==> src/rtl/pong_score_keeper.sv <==
// Pong score keeper: two BCD scores, game-over detection at WIN_SCORE, and
// time-multiplexed display of one player's score on a pair of 7-seg digits.
module pong_score_keeper #(
    parameter int WIN_SCORE  = 11,        // 1..99
    parameter int ALT_CYCLES = 25000000   // >= 2
) (
    input  logic       clock,
    input  logic       reset,
    input  logic       point_p1,
    input  logic       point_p2,
    input  logic       restart,
    output logic [3:0] digit_tens,
    output logic [3:0] digit_ones,
    output logic       blank_tens,
    output logic       showing_p2,
    output logic       game_over,
    output logic       winner
);

    localparam int              CW      = (ALT_CYCLES > 2) ? $clog2(ALT_CYCLES) : 1;
    localparam logic [CW-1:0]   CNT_MAX = CW'(ALT_CYCLES - 1);
    localparam logic [7:0]      WIN_BCD = {4'(WIN_SCORE / 10), 4'(WIN_SCORE % 10)};

    typedef enum logic {
        PLAY      = 1'b0,
        GAME_OVER = 1'b1
    } state_t;

    // Scores kept as {tens, ones}, each nibble always 0..9.
    state_t          state_q, state_d;
    logic [7:0]      p1_q, p1_d;
    logic [7:0]      p2_q, p2_d;
    logic [CW-1:0]   cnt_q, cnt_d;
    logic            show_q, show_d;
    logic            winner_q, winner_d;

    logic [7:0]      p1_inc, p2_inc;
    logic            p1_win, p2_win;

    // Decimal increment straight on the digits; no value above 99 is reachable.
    function automatic logic [7:0] bcd_inc(input logic [7:0] s);
        if (s[3:0] == 4'd9)
            return {s[7:4] + 4'd1, 4'd0};
        else
            return {s[7:4], s[3:0] + 4'd1};
    endfunction

    // Next-state: restart beats everything; PLAY scores and alternates; GAME_OVER freezes.
    always_comb begin
        state_d  = state_q;
        p1_d     = p1_q;
        p2_d     = p2_q;
        cnt_d    = cnt_q;
        show_d   = show_q;
        winner_d = winner_q;

        p1_inc = bcd_inc(p1_q);
        p2_inc = bcd_inc(p2_q);
        p1_win = point_p1 && (p1_inc == WIN_BCD);
        p2_win = point_p2 && (p2_inc == WIN_BCD);

        if (restart) begin
            state_d  = PLAY;
            p1_d     = 8'h00;
            p2_d     = 8'h00;
            cnt_d    = '0;
            show_d   = 1'b0;
            winner_d = 1'b0;
        end else begin
            case (state_q)
                PLAY: begin
                    if (point_p1) p1_d = p1_inc;
                    if (point_p2) p2_d = p2_inc;

                    if (cnt_q == CNT_MAX) begin
                        cnt_d  = '0;
                        show_d = ~show_q;
                    end else begin
                        cnt_d  = cnt_q + 1'b1;
                    end

                    // Player 1 wins a simultaneous finish; display locks to the winner.
                    if (p1_win || p2_win) begin
                        state_d  = GAME_OVER;
                        winner_d = !p1_win;
                        show_d   = !p1_win;
                        cnt_d    = cnt_q;
                    end
                end
                GAME_OVER: begin
                    state_d = GAME_OVER;
                end
                default: begin
                    state_d = PLAY;
                end
            endcase
        end
    end

    // State register with synchronous reset.
    always_ff @(posedge clock) begin
        if (reset) begin
            state_q  <= PLAY;
            p1_q     <= 8'h00;
            p2_q     <= 8'h00;
            cnt_q    <= '0;
            show_q   <= 1'b0;
            winner_q <= 1'b0;
        end else begin
            state_q  <= state_d;
            p1_q     <= p1_d;
            p2_q     <= p2_d;
            cnt_q    <= cnt_d;
            show_q   <= show_d;
            winner_q <= winner_d;
        end
    end

    // Display mux feeding the two 7-seg decoders.
    always_comb begin
        digit_tens = show_q ? p2_q[7:4] : p1_q[7:4];
        digit_ones = show_q ? p2_q[3:0] : p1_q[3:0];
        blank_tens = (digit_tens == 4'd0);
    end

    assign showing_p2 = show_q;
    assign game_over  = (state_q == GAME_OVER);
    assign winner     = winner_q;

endmodule

==> config.mk <==
export PLATFORM = asap7
export DESIGN_NAME = pong_score_keeper
export DESIGN_NICKNAME = d
export VERILOG_FILES = /design/src/rtl/pong_score_keeper.sv
export SDC_FILE = /design/constraint.sdc
export NUM_CORES = 1
export LEC_CHECK = 0
export BUFFER_PORTS_ARGS = -buffer_cell BUFx2_ASAP7_75t_R
export CAP_MARGIN = 20
export CORE_MARGIN = 1.5
export CORE_UTILIZATION = 38
export CORNER = BC
export CTS_CLUSTER_DIAMETER = 25
export DETAILED_ROUTE_END_ITERATION = 16
export SYNTH_ARGS = -nofsm -noshare
export SYNTH_HDL_FRONTEND = slang
export SYNTH_SLANG_ARGS = --single-unit
==> constraint.sdc <==
# times in ps, capacitances in fF
create_clock -name clock -period 260 [get_ports clock]
set_input_delay 0 -clock clock [delete_from_list [all_inputs] [get_ports clock]]
set_output_delay 0 -clock clock [all_outputs]
set_load 2 [all_outputs]
==> results of run 1 <==
-- power breakdown --
part           switching [W]  internal [W]
registers         0.00000422      0.000257
clock network      0.0000905     0.0000331
logic              0.0000143     0.0000137
total               0.000109      0.000303
-- synthesized netlist by cell type --
master,count
AND5x1,2
XNOR2x2,5
AND3x1,13
INVx1,30
OAI22x1,1
AO21x1,10
NOR2x1,12
BUFx6f,1
OA211x2,7
AO22x1,6
BUFx3,3
AOI22x1,5
OR2x2,13
BUFx2,15
OR3x1,23
AND2x2,17
OR4x1,15
OR4x2,2
NAND2x1,19
AO32x1,5
OAI21x1,13
OA21x2,21
OR5x1,5
AO22x2,1
DFFHQNx1,44
AOI21x1,6
AO31x2,1
OR3x2,1
NOR3x1,4
OA31x2,1
AND4x1,3
AO21x2,1
NAND3x1,1
XOR2x2,4
-- through the flow --
stage	hold slack, ps	area (um^2)
floorplan	10.6	38.4
global placement	25.2	41.1
CTS	2.00	42.2
global route	0.929	42.2
detailed placement	25.5	41.1
finish	3.32	42.2
-- layer usage --
layer | up-vias | global-route usage | routed length (um)
M1 | 1137 | - | -
M2 | 1555 | 0.128 | 318
M3 | 80 | 0.0983 | 328
M4 | 16 | 0.0116 | 30
M5 | 0 | 0.0161 | 18
M6 | 0 | 0 | 0
M7 | - | 0 | 0
-- how the worst max path moves through the flow --
stage / slack [ps] / startpoint / endpoint
5_1_grt: 10 / cnt_q[1] / cnt_q[24]
3_5_place_dp: 20 / cnt_q[1] / cnt_q[20]
4_1_cts: 18 / cnt_q[1] / cnt_q[24]
6_report: 14 / cnt_q[1] / cnt_q[24]
2_1_floorplan: 17 / cnt_q[0] / cnt_q[24]
3_3_place_gp: 24 / cnt_q[1] / cnt_q[21]
-- sequential cells by signal (all words and copies together), names as in the netlist --
name,count
cnt_q,25
p1_q,8
p2_q,8
game_over,1
showing_p2,1
winner,1
-- cell families after synthesis --
family / after synthesis / share of synthesized area
xor+xnor: 9 / 0.0376
compound gates: 78 / 0.235
flops: 44 / 0.334
simple gates: 130 / 0.320
buf+inv: 49 / 0.0734
-- tightest hold or removal path, cell delays in order --
cell and delay (ps):
BUFx2 10, BUFx2 13, OR2x2 14, BUFx2 15, AOI21x1 6
-- cell type report --
class                   instances  share of cell area
multi-input cells             217               0.538
flip-flops and latches         44               0.304
repair buffers                 34              0.0639
well taps                      72              0.0497
inverters                      30              0.0311
clock buffers                   5             0.00863
clock inverters                 3             0.00518
-- what timing repair did --
| action | CTS | global route |
|---|---|---|
| endpoints found under the hold margin | 5 | 0 |
| gates resized for setup | 0 | 0 |
| hold buffers | 7 | 0 |
==> results.cfg, run 1 <==
[setup_path]
cp_max_fo = 12
end_kind = flip-flop
r2r_cells = 6
cpPeakStageDelay_ps = 50
cp_num_buf_inv = 0
r2r-start = cnt_q[1]
critical_path_class = flip-flop to flip-flop
slowest_stage = DFFHQNx1
crit_required_ps = 290
crit_family = simple AND/OR/NAND/NOR gates
crit_arrival_ps = 276
worstPathCellList = OR4x2, OR3x2, OR4x2, OR3x1, OR4x1, OAI21x1
cp-start-kind = flip-flop
ff2ff_setup_slack_ps = 14
path_depth = 6
crit_top_cell = OR4x2
rr_endpoint = cnt_q[24]

[synth]
synth.area.top_cells = DFFHQNx1, OA21x2, OR3x1
synthCells = 310
yosys_register_bits = 44
avgSynthCellArea_um2 = 0.124
synth_fp_nets = 315
ys_seq_area_frac = 0.334
yosysTopAreaCell = DFFHQNx1
ys_types = 34
yosysWarnings = 1
synth_area_um2 = 38.4
synth_top_area_frac = 0.334

[sta]
relSlewSlack = 0.772
setup_tns_ps = 0
skew_ps = 4.31
slew_viol_final = 0
rsz0062_at_grt = false
final.setup.worst_slack_ps = 14.4
timing_hold_violations_final = 0
setup_violations = 0
fmax_mhz = 4070
fin_crit_ps = 246
fin_crit_sh = 0.945
worst_pin_slew_ps = 73.1

[detailed_routing]
routed_wl_um = 695
first_pass_iters = 2
drtIter0Drc = 95
dr_total_vias = 2788
wl_per_cell_um = 1.72
via_per_inst = 6.88
drc = 0
drtAntennaViolNets = 0

[grt]
grt_pass1_vias = 2639
grt-ovfl-total = 0
grt_first_pass_wirelength_mm = 1.18
grt_max_degree = 35
groute.usage.overall = 0.0521

[clocking]
clock_latency_ps = 42
clkTransAtPathRegs_ps = 32
cts.sinks = 44
cts_setup_buffers = 0
cts_root_buf = BUFx2
cts_buffers = 5
cts_tree = done
clock_path_buffers = 2
htreeDepth = 2

[finish]
final_common_cell = DFFHQNx1
synthToLayoutAreaGrowth_pct = 10.1
num-nets-final = 337
antenna_cells = 0
seqCellArea_um2 = 12.8
fin_cells = 405
drive_gt1_frac = 0.348
multiInputGateArea_um2 = 22.7
fin_util = 0.435
layout_common_cells = DFFHQNx1, INVx1, BUFx2
final.fill_count = 529

[placed_design]
place_inst = 390
hpwl_um = 525
place.gp.congestion = 0.553
portBuffers = 16
place_ws_ps = 19.8

[run_status]
status = finished clean

[hold_path]
hold_depth = 5
min_to = p1_q[3]
hold_start = reset
hp-class = input port to flip-flop

[die]
fp.dieW_um = 13.0
core_area_um2 = 97.1
start_util = 0.395
die_area_um2 = 170
num_rows = 36
die_h_um = 13.0
ioPinCount = 17

[pwr]
p_per_area_mw_per_mm2 = 9760
irDropWorstVdd_uv = 2580
power_w = 0.000412
p_leak_nw = 27.6

[job]
drv_cap = 0
Power figures use the tool's default switching activity.
==> run 2: changes to the inputs <==
- PLACE_DENSITY: not set -> 0.55
==> run 2 against run 1 <==
Sequential share of layout area up 0.29 points. Final cell count down 1.2%. Sequential power about the same. Clock power down 11%. Maximum frequency up 1.3%. Routed wire length up 1.4%. Sequential cell count unchanged. Via count down 1.9%. Setup slack better by 3.2 ps. Cell area down 0.93%. Clock skew down 0.59 ps. Hold slack worse by 1.5 ps. Critical path type unchanged. Largest cell class unchanged. Highest routed layer unchanged.
==> results.cfg, run 2 (synthesis results as in run 1) <==
[run_status]
status = finished clean

[detailed_routing]
drtIter0Drc = 103
drtAntennaViolNets = 0
drc = 0
first_pass_iters = 3
wl_per_cell_um = 1.76
via_per_inst = 6.84
dr_total_vias = 2736
routed_wl_um = 705

[die]
core_area_um2 = 97.1
num_rows = 36
start_util = 0.395
ioPinCount = 17
die_area_um2 = 170
die_h_um = 13.0
fp.dieW_um = 13.0

[sta]
rsz0062_at_grt = false
relSlewSlack = 0.823
fin_crit_ps = 242
fmax_mhz = 4130
skew_ps = 3.72
worst_pin_slew_ps = 56.6
setup_tns_ps = 0
fin_crit_sh = 0.932
timing_hold_violations_final = 0
final.setup.worst_slack_ps = 17.6
setup_violations = 0
slew_viol_final = 0

[grt]
grt_first_pass_wirelength_mm = 1.20
groute.usage.overall = 0.0531
grt_max_degree = 35
grt-ovfl-total = 0
grt_pass1_vias = 2592

[clocking]
cts_tree = done
cts_setup_buffers = 0
cts-resized-gates = 0
htreeDepth = 2
postCtsHoldBufs = 6
clock_path_buffers = 2
cts.sinks = 44
cts_buffers = 5
cts_root_buf = BUFx2
clock_latency_ps = 41
clkTransAtPathRegs_ps = 29

[setup_path]
crit_arrival_ps = 272
r2r_cells = 6
cp-start-kind = flip-flop
cp-startpoint = cnt_q[1]
cp_max_fo = 8
end_kind = flip-flop
critical_path_class = flip-flop to flip-flop
rr_endpoint = cnt_q[24]
crit_required_ps = 290
r2r-start = cnt_q[1]
ff2ff_setup_slack_ps = 18

[pwr]
p_per_area_mw_per_mm2 = 9520
p_leak_nw = 27.2
power_w = 0.000398
irDropWorstVdd_uv = 3380

[finish]
final_common_cell = DFFHQNx1
drive_gt1_frac = 0.338
antenna_cells = 0
largest_reg_flops = 25
regMostFlops = cnt_q
final.fill_count = 514
largestRegisters = cnt_q x25, p1_q x8, p2_q x8
synthToLayoutAreaGrowth_pct = 9.08
num-nets-final = 334
design_area_um2 = 41.8
layout_common_cells = DFFHQNx1, INVx1, BUFx2

[hold_path]
hp-class = input port to flip-flop
hold_start = point_p2
hold_depth = 4
min_to = p2_q[0]

[placed_design]
place_ws_ps = 18.6
post_dp_cell_area_um2 = 41.0
place.gp.congestion = 0.536
portBuffers = 16
hpwl_um = 517

[job]
drv_cap = 0
==> run 2: layout make-up <==
| cell class | count | area [um^2] | area share |
|---|---|---|---|
| Clock inverter | 1 | 0.0729 | 0.00174 |
| Multi-Input combinational cell | 217 | 22.7 | 0.543 |
| Clock buffer | 5 | 0.365 | 0.00871 |
| Timing Repair Buffer | 31 | 2.45 | 0.0585 |
| Inverter | 30 | 1.31 | 0.0314 |
| Tap cell | 72 | 2.10 | 0.0502 |
| Sequential cell | 44 | 12.8 | 0.307 |
==> run 2: critical path: stages, from the launching register on <==
cell and delay [ps]:
DFFHQNx1 49, OR4x2 41, OR3x2 35, OR4x2 41
OR3x1 27, OR4x1 30, OAI21x1 7
==> run 2: worst max path at each step <==
stage          slack, ps        end
6_report              18  cnt_q[24]
3_3_place_gp          21  cnt_q[21]
5_1_grt               11  cnt_q[24]
2_1_floorplan         17  cnt_q[24]
3_5_place_dp          19  cnt_q[21]
4_1_cts               17  cnt_q[24]
==> run 2: metrics by stage <==
stage	hold WS (ps)	cells	util
6_report	1.81	400	0.431
5_1_grt	0.672	400	0.431
4_1_cts	0.414	400	0.431
3_5_place_dp	27.0	388	0.422
3_3_place_gp	26.8	388	0.422
2_1_floorplan	10.6	310	-
==> run 2: where the power goes <==
| part | internal, W | total [W] | switching (W) |
|---|---|---|---|
| Combinational | 0.0000135 | 0.0000280 | 0.0000145 |
| Clock | 0.0000285 | 0.000110 | 0.0000814 |
| Sequential | 0.000256 | 0.000261 | 0.00000409 |
| Total | 0.000298 | 0.000398 | 0.000100 |
==> run 2: routing by layer <==
metal  vias up  wire length, um  track usage  share of wire
M7           -                0            0              0
M6           0                0            0              0
M5           0               13       0.0127          0.018
M4          21               40       0.0137          0.057
M3          98              319       0.0993           0.45
M2        1488              332        0.133           0.47
M1        1129                -            -              -
